$ cat config.mk
export PLATFORM = asap7
export DESIGN_NAME = button_event_classifier
export DESIGN_NICKNAME = d
export VERILOG_FILES = /design/src/rtl/btn_pkg.sv /design/src/rtl/edge_detect.sv /design/src/rtl/button_event_classifier.sv
export SDC_FILE = /design/constraint.sdc
export NUM_CORES = 1
export LEC_CHECK = 0
export ABC_CLOCK_PERIOD_IN_PS = 590
export BUFFER_PORTS_ARGS = -buffer_cell BUFx3_ASAP7_75t_R
export CORE_MARGIN = 0.5
export CORE_UTILIZATION = 55
export CORNER = TC
export CTS_CLUSTER_SIZE = 12
export DETAILED_ROUTE_END_ITERATION = 16
export PLACE_DENSITY = 0.76
export SETUP_SLACK_MARGIN = 5.0
export SLEW_MARGIN = 20
export SYNTH_ARGS = -nofsm -noshare
export SYNTH_HDL_FRONTEND = slang
export SYNTH_SLANG_ARGS = --single-unit
$ cat constraint.sdc
# times in ps, capacitances in fF
create_clock -name clk -period 590 [get_ports clk]
set_input_delay 29.5 -clock clk [delete_from_list [all_inputs] [get_ports clk]]
set_output_delay 29.5 -clock clk [all_outputs]
set_load 10 [all_outputs]
$ cat src/rtl/btn_pkg.sv
// Shared definitions for the button gesture logic and the 10 ms tick generator.
package btn_pkg;

    typedef enum logic [2:0] {
        IDLE,
        HELD1,
        GAP,
        HOLD_LONG,
        WAIT_REL
    } btn_state_t;

    localparam int TICK_PERIOD_MS = 10;

endpackage

$ cat src/rtl/edge_detect.sv
// One-register edge detector on the debounced level; rise/fall are combinational.
// db_q keeps loading db during reset so a level held across reset is not seen as a press.
module edge_detect (
    input  logic clk,
    input  logic db,
    output logic rise,
    output logic fall
);

    logic db_q;

    always_ff @(posedge clk) begin
        db_q <= db;
    end

    assign rise = db & ~db_q;
    assign fall = ~db & db_q;

endmodule

$ cat src/rtl/button_event_classifier.sv
// Classifies single/double/long/repeat gestures from the debounced level, timed in ticks.
// Event pulses are registered: high for one clk after the edge that sampled the condition.
module button_event_classifier
    import btn_pkg::*;
#(
    parameter int LONG_TICKS   = 100,
    parameter int GAP_TICKS    = 30,
    parameter int REPEAT_TICKS = 20,
    parameter int CNT_W        = 8
) (
    input  logic clk,
    input  logic reset,
    input  logic db,
    input  logic tick,
    output logic single_press,
    output logic double_press,
    output logic long_press,
    output logic repeat_press,
    output logic busy
);

    localparam logic [CNT_W-1:0] LONG_LAST = CNT_W'(LONG_TICKS - 1);
    localparam logic [CNT_W-1:0] GAP_LAST  = CNT_W'(GAP_TICKS - 1);
    localparam logic [CNT_W-1:0] REP_LAST  = (REPEAT_TICKS == 0) ? '0 : CNT_W'(REPEAT_TICKS - 1);
    localparam bit               REP_EN    = (REPEAT_TICKS != 0);

    btn_state_t       state;
    btn_state_t       state_nxt;
    logic [CNT_W-1:0] cnt;
    logic             cnt_clr;
    logic             rep_hit;
    logic             rise;
    logic             fall;
    logic             single_nxt;
    logic             double_nxt;
    logic             long_nxt;
    logic             repeat_nxt;

    edge_detect u_edge (
        .clk  (clk),
        .db   (db),
        .rise (rise),
        .fall (fall)
    );

    // Edges are tested before tick expiry so an edge always wins a same-cycle tie.
    always_comb begin
        state_nxt  = state;
        single_nxt = 1'b0;
        double_nxt = 1'b0;
        long_nxt   = 1'b0;
        repeat_nxt = 1'b0;
        rep_hit    = 1'b0;
        case (state)
            IDLE: begin
                if (rise) state_nxt = HELD1;
            end
            HELD1: begin
                if (fall) begin
                    state_nxt = GAP;
                end else if (tick && cnt == LONG_LAST) begin
                    long_nxt  = 1'b1;
                    state_nxt = HOLD_LONG;
                end
            end
            GAP: begin
                if (rise) begin
                    double_nxt = 1'b1;
                    state_nxt  = WAIT_REL;
                end else if (tick && cnt == GAP_LAST) begin
                    single_nxt = 1'b1;
                    state_nxt  = IDLE;
                end
            end
            HOLD_LONG: begin
                if (fall) begin
                    state_nxt = IDLE;
                end else if (REP_EN && tick && cnt == REP_LAST) begin
                    repeat_nxt = 1'b1;
                    rep_hit    = 1'b1;
                end
            end
            WAIT_REL: begin
                if (fall) state_nxt = IDLE;
            end
            default: state_nxt = IDLE;
        endcase
        cnt_clr = (state_nxt != state) || rep_hit;
    end

    always_ff @(posedge clk) begin
        if (reset) begin
            state        <= IDLE;
            cnt          <= '0;
            single_press <= 1'b0;
            double_press <= 1'b0;
            long_press   <= 1'b0;
            repeat_press <= 1'b0;
            busy         <= 1'b0;
        end else begin
            state        <= state_nxt;
            single_press <= single_nxt;
            double_press <= double_nxt;
            long_press   <= long_nxt;
            repeat_press <= repeat_nxt;
            busy         <= (state_nxt != IDLE);
            if (cnt_clr) begin
                cnt <= '0;
            end else if (tick && cnt != '1) begin
                cnt <= cnt + 1'b1;
            end
        end
    end

endmodule

Yosys cells after proc, flatten, opt, wreduce, memory -nomap -nowiden
Cells that the tools add are included.

cells by class
  reductions and logical operators = 12
  muxes and demuxes = 13
  $add $sub $neg = 1
  equality and inequality tests = 9
  bitwise gates (word level) = 6

operators by type and width
  kind                 number
  $mux 3               6
  $eq 8x5->1 const B   2
  $pmux 3 s4           1
  $add 8x1->8 const B  1
  $eq 8x7->1 const B   1
  $ne 8x8->1 const B   1
  $eq 3x2->1 const B   2
  $mux 1               6
  $reduce_or 2->1      3
  $reduce_or 3->1      2
  $logic_and 1x1->1    4
  $not 1->1            4
  $eq 3x1->1 const B   1
  $eq 3x3->1 const B   1
  $logic_not 3->1      1
  $ne 3x3->1           1
  $reduce_bool 3->1    1
  $and 1x1->1          2
  $logic_or 1x1->1     1

word-level totals
  input bits = 4
  register bits after elaboration = 17
  logic and storage cells = 49
  output and inout bits = 5

Longest topological paths before layout
Gate-level depths: netlist (run 1).

  depth after elaboration = 8
  mapped depth = 6
  mapped depth without buffers = 5

By module
Synthesis (run 1) repeated with hierarchy kept, for this count alone.

second synthesis, totals
  cell total of the unflattened synthesis = 105
  area total of the unflattened synthesis = 13.049 µm²

by module, submodules not included
  module                   sequential area each (µm²)  area each (µm²)  cells each  times used
  button_event_classifier  4.666                       12.524           102         1
  edge_detect              0.292                       0.525            3           1

Least setup slack after synthesis (run 1)
No wires, ideal clock.

  path type = register to register
  start point = register u_edge.db_q
  end point = register cnt[1]
  buffers on the path = 0
  period minus slack after synthesis = 248.9 ps
  required time = 569.5 ps
  stages on the path, launching flop included = 6
  library setup time = 20.5 ps
  slack = 341.1 ps
  data arrival time = 228.4 ps
  cell sequence = DFFHQNx1 -> AND2x4 -> OR3x1 -> AO21x1 -> AOI21x1 -> AND4x2

between the ends
  word-level cells in the longest chain between the ends = 7
  elaborated cells between the ends (all ways) = 13
  classes of those cells = eq/ne (1); mux (7); bitwise (3); reduce/logical (2)

ends and longest elaborated chain
  item                         RTL line                                                      text
  start: declaration           edge_detect.sv:10                                             logic db_q;
  start signal: assignment     edge_detect.sv:13                                             db_q <= db;
  $not 1->1                    edge_detect.sv:16                                             assign rise = db & ~db_q;
  $and 1x1->1                  edge_detect.sv:16
  $mux 3 (on tied branches)    button_event_classifier.sv:56, button_event_classifier.sv:67
  $pmux 3 s4                   button_event_classifier.sv:54                                 case (state)
  $ne 3x3->1                   button_event_classifier.sv:88                                 cnt_clr = (state_nxt != state) || rep_hit;
  $logic_or 1x1->1 *           button_event_classifier.sv:88
  $reduce_or 2->1 (no line) *  -
  end signal: assignment       button_event_classifier.sv:110                                cnt <= cnt + 1'b1;
  end: declaration             button_event_classifier.sv:29                                 logic [CNT_W-1:0] cnt;

Every way passes the cells marked *; elsewhere a longest branch is shown, timed or not.
A chain may end at the register's enable or synchronous reset.

Worst setup path in the final report (run 1)
  start point = register state[2]
  end point = register cnt[4]

between the ends
  word-level cells in the longest chain between the ends = 6
  elaborated cells between the ends (all ways) = 17
  classes of those cells = eq/ne (5); mux (8); reduce/logical (4)

ends and longest elaborated chain
  item                                                     RTL line                        text
  start: declaration                                       button_event_classifier.sv:27   btn_state_t state;
  start signal: assignment                                 button_event_classifier.sv:101  state <= state_nxt;
  $eq 3x3->1, or another cell as far along                 button_event_classifier.sv:54
  $reduce_or 2->1 (no line), or another cell as far along  -
  $pmux 3 s4                                               button_event_classifier.sv:54
  $ne 3x3->1                                               button_event_classifier.sv:88
  $logic_or 1x1->1 *                                       button_event_classifier.sv:88
  $reduce_or 2->1 (no line) *                              -

Marked as above.

==> impl_metrics.json, run 1 <==
{
  "cts_inserted_buffers": 3,
  "yosys_warnings": 1,
  "drt_wl_total_um": 221,
  "layout_commonest_cell": "DFFHQNx1",
  "max_slew_margin_pct": 74.31,
  "layout-drive-gt1-share_pct": 32.00,
  "area_growth_pct": 10.77,
  "diodes": 0,
  "power.leakage_uw": 0.01414,
  "rows": 18,
  "syn_area_um2": 14.48,
  "cp.arrival_ps": 299,
  "grt_use_total_pct": 7.937,
  "vias": 1052,
  "die_h_um": 6.130,
  "root_buffer": "BUFx2",
  "postSynthAreaPerCell_um2": 0.1237,
  "hold_viol": 0,
  "cp-start-kind": "flip-flop",
  "grt_pass1_vias": 917,
  "vias_per_cell": 6.534,
  "ant_nets": 0,
  "slew_violations": 0,
  "nNetsFinal": 130,
  "rsz0062_at_grt": "false",
  "clkTransAtPathRegs_ps": 29,
  "core_area_um2": 24.67,
  "cap_viol_max_count": 0,
  "finalSetupTns_ps": 0,
  "critPathKind": "reg2reg",
  "fmax_mhz": 3742,
  "boundaryPins": 9,
  "cts_tree": "done",
  "rrSetupSlack_ps": 323,
  "grt_first_pass_wirelength_um": 372,
  "drc_errors": 0,
  "status": "complete, no violations",
  "cp_max_fo": 11,
  "tightest_slew_ps": 82.22,
  "setup_viol": 0,
  "finalClockSkew_ps": 3.895,
  "dr.pass1.iters": 4,
  "max_stage_delay_ps": 89,
  "syn_nets": 121,
  "ctsHtreeMaxLevel": 1,
  "total_power_uw": 61.44,
  "ys_seq_area_share_pct": 34.24,
  "critPathSlowestCell": "DFFHQNx1",
  "globalRouteOverflowTotal": 0,
  "clkSinkCount": 17,
  "clock_latency_ps": 44,
  "drt_iter0_drc": 25,
  "dpl.hpwl_um": 168.5,
  "hold_class": "in2reg",
  "synth-seq-cells": 17,
  "portBuffers": 8,
  "yosysUniqueCellTypes": 23,
  "grt_max_degree": 12,
  "critPathTopFamily": "simple AND/OR/NAND/NOR gates",
  "ir_drop_mv": 1.749,
  "crit_buf_inv": 0,
  "routabilityCongestion": 0.5422,
  "period_minus_slack_ps": 267.3,
  "endpoint_kind": "flip-flop",
  "fin_crit_sh_pct": 45.30,
  "crit_chain": "NAND2x1 > OR3x1 > AO21x1 > AOI21x1 > AND4x2",
  "avgRoutedWirePerCell_um": 1.373,
  "final_util_pct": 65.01,
  "power_density_mw_per_mm2": 3831,
  "die_w_um": 6.130,
  "clockBufferDepth": 2,
  "fin_hold_ws_ps": 7.932,
  "synthCells": 117,
  "cp_data_required_time_ps": 622,
  "final_cell_mix": "DFFHQNx1 (17), INVx1 (15), AND3x1 (13), AND4x2 (8), BUFx3 (8)",
  "initial_utilization_pct": 58.69,
  "dieArea_um2": 37.58
}
[per-stage QoR]
| step | cell area (um2) | setup WS (ps) | std cells |
|---|---|---|---|
| global route | 16.04 | 314.7 | 161 |
| global placement | 15.60 | 326.9 | 155 |
| CTS | 16.04 | 323.2 | 161 |
| floorplan | 14.48 | 341.1 | 117 |
| detailed placement | 15.60 | 322.8 | 155 |
| finish | 16.04 | 322.7 | 161 |
[area by class of cell]
type	count	area, um2
inverters	15	0.6561
repair buffers	10	0.8456
fillers	136	8.631
well taps	36	1.050
multi-input cells	79	8.238
flip-flops and latches	17	4.957
clock buffers	4	0.2916
[cells in the mapped netlist]
master    instances  area [um2]
DFFHQNx1         17       4.957
INVx1            15      0.6561
AND3x1           13       1.137
AND4x2            8      0.9331
NOR2x1            6      0.5249
OR4x1             6      0.6124
AND2x2            5      0.4374
AND4x1            5      0.5103
AOI21x1           5      0.5832
NAND2x1           5      0.4374
AO21x1            4      0.3499
OA211x2           4      0.4666
OA21x2            4      0.4082
AND5x1            3      0.3499
BUFx3             3      0.2624
NOR3x1            3      0.4811
XNOR2x2           3      0.4811
BUFx6f            2      0.2916
OR3x1             2      0.1750
AND2x4            1      0.1458
BUFx2             1     0.07290
OR2x2             1     0.08748
OR5x1             1      0.1166
[per-layer routing]
| metal | vias up | part of all wire (%) | GRT usage [%] | wire [um] |
|---|---|---|---|---|
| M7 | - | 0 | 0 | 0 |
| M6 | 0 | 0 | 0 | 0 |
| M5 | 0 | 0.90 | 1.829 | 2 |
| M4 | 5 | 9.0 | 1.775 | 20 |
| M3 | 59 | 47 | 15.43 | 103 |
| M2 | 554 | 43 | 19.78 | 95 |
| M1 | 434 | - | - | - |
[final timing paths]
check,to,cells after the start,startpoint
max,cnt[4]$_SDFFE_PP0P_,5,state[2]$_SDFF_PP0_
min,u_edge.db_q$_DFF_P_,2,db
max reg2reg,cnt[4]$_SDFFE_PP0P_,5,state[2]$_SDFF_PP0_
min reg2reg,cnt[7]$_SDFFE_PP0P_,2,cnt[7]$_SDFFE_PP0P_
[sequential cells by signal, summed over array words and instances (netlist names)]
register      cells
single_press      1
cnt               8
repeat_press      1
busy              1
long_press        1
state             3
u_edge.db_q       1
double_press      1
[cell families after synthesis]
| logic type | after synthesis | synth area share (%) |
|---|---|---|
| AND/OR/NAND/NOR | 59 | 41.09 |
| buffers and inverters | 21 | 8.862 |
| AO/OA/AOI/OAI | 17 | 12.49 |
| flip-flops | 17 | 34.24 |
| XOR/XNOR | 3 | 3.323 |
[power breakdown]
| part | switching (uW) | internal [uW] | total (uW) |
|---|---|---|---|
| sequential | 1.42 | 34.8 | 36.2 |
| combinational | 4.30 | 3.72 | 8.03 |
| clock | 10.3 | 6.92 | 17.2 |
| total | 16.0 | 45.4 | 61.4 |
[repair_timing]
action,CTS,global route
hold endpoints to repair,3,0
hold buffers,2,0
setup buffers,0,0
gates resized for setup,0,0
(Power assumes the default switching activity.)
==> run 2, diff against run 1 <==
ABC_CLOCK_PERIOD_IN_PS = 218   (was 590)
CORE_UTILIZATION = 52   (was 55)
PLACE_DENSITY = 0.75   (was 0.76)
clock period = 218 ps   (was 590 ps; I/O delays follow)
==> run 2 against run 1 <==
  * The run now ends with negative setup slack unresolved
  * Register-to-register slack got worse by 350 ps
  * Maximum frequency rose by 7.5%
  * Setup slack got worse by 350 ps
  * Largest cell class unchanged
==> impl_metrics.json, run 2 (synthesized netlist as in run 1, its figures left out) <==
{
  "grt_max_degree": 10,
  "crit_buf_inv": 0,
  "grt_use_total_pct": 8.602,
  "max_slew_margin_pct": 82.19,
  "clkTransAtPathRegs_ps": 29,
  "fin_cells": 192,
  "rows": 19,
  "slew_violations": 0,
  "initial_utilization_pct": 54.44,
  "r2r_end": "cnt[7]$_SDFFE_PP0P_",
  "nNetsFinal": 159,
  "grt-busiest-layer": "M2",
  "diodes": 0,
  "cp_num_cells": 5,
  "crit_chain": "AND2x4 > OR3x1 > AO21x1 > AOI21x1 > AND4x2",
  "rsz0062_at_grt": "true",
  "cp-start-kind": "flip-flop",
  "rr_startpoint": "u_edge.db_q$_DFF_P_",
  "cp.arrival_ps": 281,
  "finalClockSkew_ps": 4.139,
  "root_buffer": "BUFx2",
  "m4_usage_pct": 2.479,
  "vias": 1186,
  "failed_checks": "negative setup slack",
  "max_stage_delay_ps": 74,
  "final_cell_mix": "BUFx3 (34), DFFHQNx1 (16), INVx1 (15), AND3x1 (13), BUFx2 (9)",
  "largest_register_ffs": 8,
  "status": "finished, violations left",
  "vias_per_cell": 6.177,
  "clockBufferDepth": 2,
  "drt_wl_total_um": 261,
  "portBuffers": 8,
  "clkSinkCount": 17,
  "period_minus_slack_ps": 248.5,
  "power_density_mw_per_mm2": 9286,
  "layout_commonest_cell": "BUFx3",
  "fmax_mhz": 4023,
  "critPathKind": "reg2reg",
  "endpoint_kind": "flip-flop",
  "hold_class": "in2reg",
  "cts_tree": "done",
  "avgRoutedWirePerCell_um": 1.359,
  "rrSetupSlack_ps": -31,
  "pre_cts_slack_ps": -37.88,
  "setup_viol": 10,
  "clock_latency_ps": 45,
  "power.leakage_uw": 0.01917,
  "ctsHtreeMaxLevel": 1,
  "dr.pass1.iters": 2,
  "m2_usage_pct": 20.45,
  "critPathTopFamily": "simple AND/OR/NAND/NOR gates",
  "endpoint": "cnt[7]$_SDFFE_PP0P_",
  "die_h_um": 6.276,
  "tightest_slew_ps": 57.00,
  "drt_iter0_drc": 19,
  "grt_first_pass_wirelength_um": 436,
  "die_w_um": 6.276,
  "critPathSlowestCell": "DFFHQNx2",
  "r2r_cells": 5,
  "dpl.hpwl_um": 195.2,
  "globalRoutem3Util_pct": 15.70,
  "globalRouteOverflowTotal": 0,
  "grt_pass1_vias": 1056,
  "cap_viol_max_count": 0,
  "cp_max_fo": 8,
  "ir_drop_mv": 5.143,
  "routabilityCongestion": 0.5387,
  "finalWorstSetupSlack_ps": -30.55,
  "dieArea_um2": 39.39,
  "area_growth_pct": 28.50,
  "final_util_pct": 69.96,
  "placed_cells": 178,
  "ant_nets": 0,
  "boundaryPins": 9,
  "reg_top3": "cnt (8), state (3)",
  "drc_errors": 0,
  "top_register": "cnt",
  "layout-drive-gt1-share_pct": 45.45,
  "fin_crit_sh_pct": 114.0,
  "cts_inserted_buffers": 3,
  "hold_viol": 0,
  "core_area_um2": 26.59,
  "cp_data_required_time_ps": 250,
  "crit_path_start": "u_edge.db_q$_DFF_P_"
}
run 2: changes by cell type in the layout (fill, tap and decap cells not counted), sizes merged:
cell / change
BUF: +29
run 2: worst min-delay path by stage:
stage / start / end / cells after the start
after global routing: reset / single_press$_SDFF_PP0_ / 4
after global placement: db / u_edge.db_q$_DFF_P_ / 1
after CTS: reset / single_press$_SDFF_PP0_ / 4
after floorplan: db / u_edge.db_q$_DFF_P_ / 0
after detailed placement: db / u_edge.db_q$_DFF_P_ / 1
final: reset / single_press$_SDFF_PP0_ / 4
run 2: repair_timing:
action | in CTS | in global routing
hold buffers | 5 | 0
pin swaps | 6 | 1
setup buffers | 4 | 1
resized for setup | 1 | 0
hold endpoints to repair | 4 | 0
endpoints found under the setup margin | 10 | 10
run 2: per-stage QoR:
stage          hold WS, ps  setup TNS [ps]  cell area [um2]  total power, uW
6_report             4.665          -239.1            18.60            172.8
5_1_grt              2.761          -294.3            18.60            177.5
4_1_cts              3.857          -205.8            18.52            173.2
3_5_place_dp         19.87          -289.0            17.50            126.9
3_3_place_gp         20.03          -263.2            17.50            126.7
2_1_floorplan       0.2942          -202.7            14.48            120.6
run 2: per-layer routing:
layer,vias to the layer above,wire [um]
M1,492,-
M4,8,20
M7,-,0
M6,0,0
M5,0,6
M2,618,107
M3,68,127
run 2: cell type report:
cell class	count	area, um2
clock buffer	4	0.2916
fill	142	7.990
inverter	15	0.6561
multi-input combinational	79	8.238
sequential	17	4.972
tap	38	1.108
timing repair buffer	39	3.339
run 2: worst register-to-register path, stage by stage, from the launching register on:
cell and delay, ps:
DFFHQNx2 74, AND2x4 28, OR3x1 31, AO21x1 29, AOI21x1 32, AND4x2 42
run 2: power breakdown:
part           internal (uW)  switching [uW]
clock                   18.7            27.9
combinational           14.9            14.2
sequential              94.2            2.86
total                    128            44.9
==> run 3, diff against run 2 <==
PLACE_DENSITY = 0.76   (was 0.75)
SYNTH_HIERARCHICAL = 1   (was default)
SYNTH_MINIMUM_KEEP_SIZE = 0   (was default)
==> run 3 against run 2 <==
  * The flow still finishes with violations (negative setup slack)
  * Die area down 8.3%
  * Via count shrank 9.8%
  * Final cell count shrank 6.3%
  * Non-clock buffer count down 2
  * Critical path depth unchanged
  * Sequential share of layout area up 1.3 points
  * Maximum frequency up 6.4%
  * Total power is 0.97% higher
  * Register-to-register slack better by 15 ps
  * Flip-flop and latch count did not move
  * Worst hold slack got worse by 2.9 ps
  * Combinational power rose by 8.6%
  * Critical endpoint is now cnt[3]$_SDFFE_PP0P_
==> impl_metrics.json, run 3 <==
{
  "setup_viol": 8,
  "fillCellCount": 123,
  "status": "finished, violations left",
  "diodes": 0,
  "syn_nets": 109,
  "cp_max_fo": 4,
  "fin_crit_sh_pct": 107.1,
  "holdPathEnd": "u_edge/db_q$_DFF_P_",
  "ant_nets": 0,
  "dr.pass1.iters": 2,
  "cts_inserted_buffers": 3,
  "globalRouteOverflowTotal": 0,
  "synthArstFlopShare_pct": 0,
  "clockBufferDepth": 2,
  "failed_checks": "negative setup slack",
  "grt_use_total_pct": 8.936,
  "synth_flop_cell": "DFFHQNx1",
  "fmax_mhz": 4282,
  "synth_area_leaders": "DFFHQNx1 (38%), AND3x1 (8.7%), INVx1 (6.4%)",
  "layout-drive-gt1-share_pct": 43.75,
  "grt_pass1_vias": 948,
  "rsz0062_at_grt": "true",
  "period_minus_slack_ps": 233.5,
  "finalSetupTns_ps": -71.09,
  "synth.cells.most_frequent": "INVx1 (19), DFFHQNx1 (17), AND3x1 (13)",
  "cp.arrival_ps": 270,
  "placedInstanceArea_um2": 16.48,
  "tightest_slew_ps": 48.83,
  "nNetsFinal": 149,
  "rows": 18,
  "drt_wl_total_um": 235,
  "synth-seq-cells": 17,
  "clkSinkCount": 17,
  "hold_viol": 0,
  "reg_top3": "cnt (8), state (3)",
  "postSynthAreaPerCell_um2": 0.1243,
  "area_growth_pct": 35.53,
  "routabilityCongestion": 0.5004,
  "layout_commonest_cell": "BUFx3",
  "grt_first_pass_wirelength_um": 396,
  "hp-start": "db",
  "top_register": "cnt",
  "critPathSlowestCell": "DFFHQNx1",
  "power_density_mw_per_mm2": 9863,
  "finalWorstSetupSlack_ps": -15.55,
  "drc_errors": 0,
  "crit_chain": "OR5x1 > OA211x2 > AND2x4 > NAND2x1 > AND4x2",
  "crit_path_start": "cnt[2]$_SDFFE_PP0P_",
  "portBuffers": 8,
  "cts_tree": "done",
  "finalClockSkew_ps": 3.788,
  "core_area_um2": 24.14,
  "ys_seq_area_share_pct": 37.99,
  "synthCells": 105,
  "final_cell_mix": "BUFx3 (31), INVx1 (19), DFFHQNx1 (17), AND3x1 (12), BUFx2 (10)",
  "drt_iter0_drc": 14,
  "grt_max_degree": 10,
  "dieArea_um2": 36.11,
  "vias": 1070,
  "slew_violations": 0,
  "cap_viol_max_count": 0,
  "yosysTopAreaCellShare_pct": 37.99,
  "vias_per_cell": 5.944,
  "yosysUniqueCellTypes": 29,
  "largest_register_ffs": 8,
  "hold_depth": 3,
  "yosys.area.top_type": "DFFHQNx1",
  "hold_class": "in2reg",
  "design_area_um2": 17.69,
  "ctsHtreeMaxLevel": 1,
  "boundaryPins": 9,
  "total_power_uw": 174.4,
  "cp-start-kind": "flip-flop",
  "endpoint_kind": "flip-flop",
  "critPathKind": "reg2reg",
  "dpl.hpwl_um": 181.2,
  "r2r_end": "cnt[3]$_SDFFE_PP0P_",
  "root_buffer": "BUFx2",
  "rrSetupSlack_ps": -16,
  "cp_data_required_time_ps": 255,
  "r2r_cells": 5,
  "die_h_um": 6.009,
  "final_util_pct": 73.25,
  "yosys_warnings": 33,
  "rr_startpoint": "cnt[2]$_SDFFE_PP0P_",
  "syn_area_um2": 13.05,
  "yosysMostFrequentCell": "INVx1",
  "ir_drop_mv": 3.840,
  "max_slew_margin_pct": 84.74,
  "power.leakage_uw": 0.01766,
  "max_stage_delay_ps": 68,
  "clock_latency_ps": 45,
  "die_w_um": 6.009,
  "avgRoutedWirePerCell_um": 1.306,
  "initial_utilization_pct": 54.05,
  "clkTransAtPathRegs_ps": 30
}
==> run 3: layout make-up <==
class	count	area, um2	share of cell area [%]
clock buffer	4	0.2916	1.649
multi-input combinational	67	7.407	41.88
timing repair buffer	37	3.149	17.81
sequential	17	4.957	28.03
inverter	19	0.8311	4.699
tap	36	1.050	5.936
==> run 3: routing by layer <==
metal  GRT usage, %  wire length, um
M2            22.11               95
M3            17.34              112
M4            1.695               24
M5            2.618                3
M6                0                0
M7                0                0
==> run 3: worst max-delay path: cells and delay by family (launching register included) <==
| kind | cells | cell delay [ps] |
|---|---|---|
| and+or+nand+nor | 4 | 117 |
| DFF | 1 | 68 |
| AOI/OAI and AO/OA | 1 | 39 |
==> run 3: worst max-delay path by stage <==
stage / slack [ps] / endpoint
5_1_grt: -20 / cnt[3]$_SDFFE_PP0P_
6_report: -16 / cnt[3]$_SDFFE_PP0P_
3_5_place_dp: -16 / cnt[3]$_SDFFE_PP0P_
2_1_floorplan: -21 / cnt[3]$_SDFFE_PP0P_
3_3_place_gp: -13 / cnt[3]$_SDFFE_PP0P_
4_1_cts: -15 / cnt[3]$_SDFFE_PP0P_
==> run 3: kinds of logic (layout without fill, tap and decap cells) <==
group / after synthesis / in the layout / share of synthesized area [%]
and+or+nand+nor: 47 / 47 / 34.86
buffers and inverters: 21 / 60 / 8.045
AOI/OAI and AO/OA: 17 / 17 / 15.31
DFF: 17 / 17 / 37.99
xor gates and xnor gates: 3 / 3 / 3.799
==> run 3: power breakdown <==
| part | internal [uW] | leakage [uW] | switching, uW |
|---|---|---|---|
| sequential | 94.1 | 0.00375 | 1.27 |
| clock | 18.7 | 0.000273 | 28.7 |
| combinational | 15.7 | 0.0136 | 15.9 |
==> run 3: through the flow <==
stage / hold WS [ps] / cells / worst slack [ps]
2_1_floorplan: 0.2942 / 105 / -21.07
4_1_cts: 1.927 / 179 / -15.46
5_1_grt: 0.8959 / 180 / -20.20
3_5_place_dp: 19.27 / 168 / -16.24
3_3_place_gp: 19.19 / 168 / -13.07
6_report: 1.767 / 180 / -15.55
==> run 3: repair_timing <==
item / CTS / global route
gates resized for setup: 3 / 1
pin swaps: 6 / 5
hold buffers: 6 / 0
hold endpoints to repair: 7 / 0
setup buffers: 1 / 1
endpoints found under the setup margin: 11 / 11
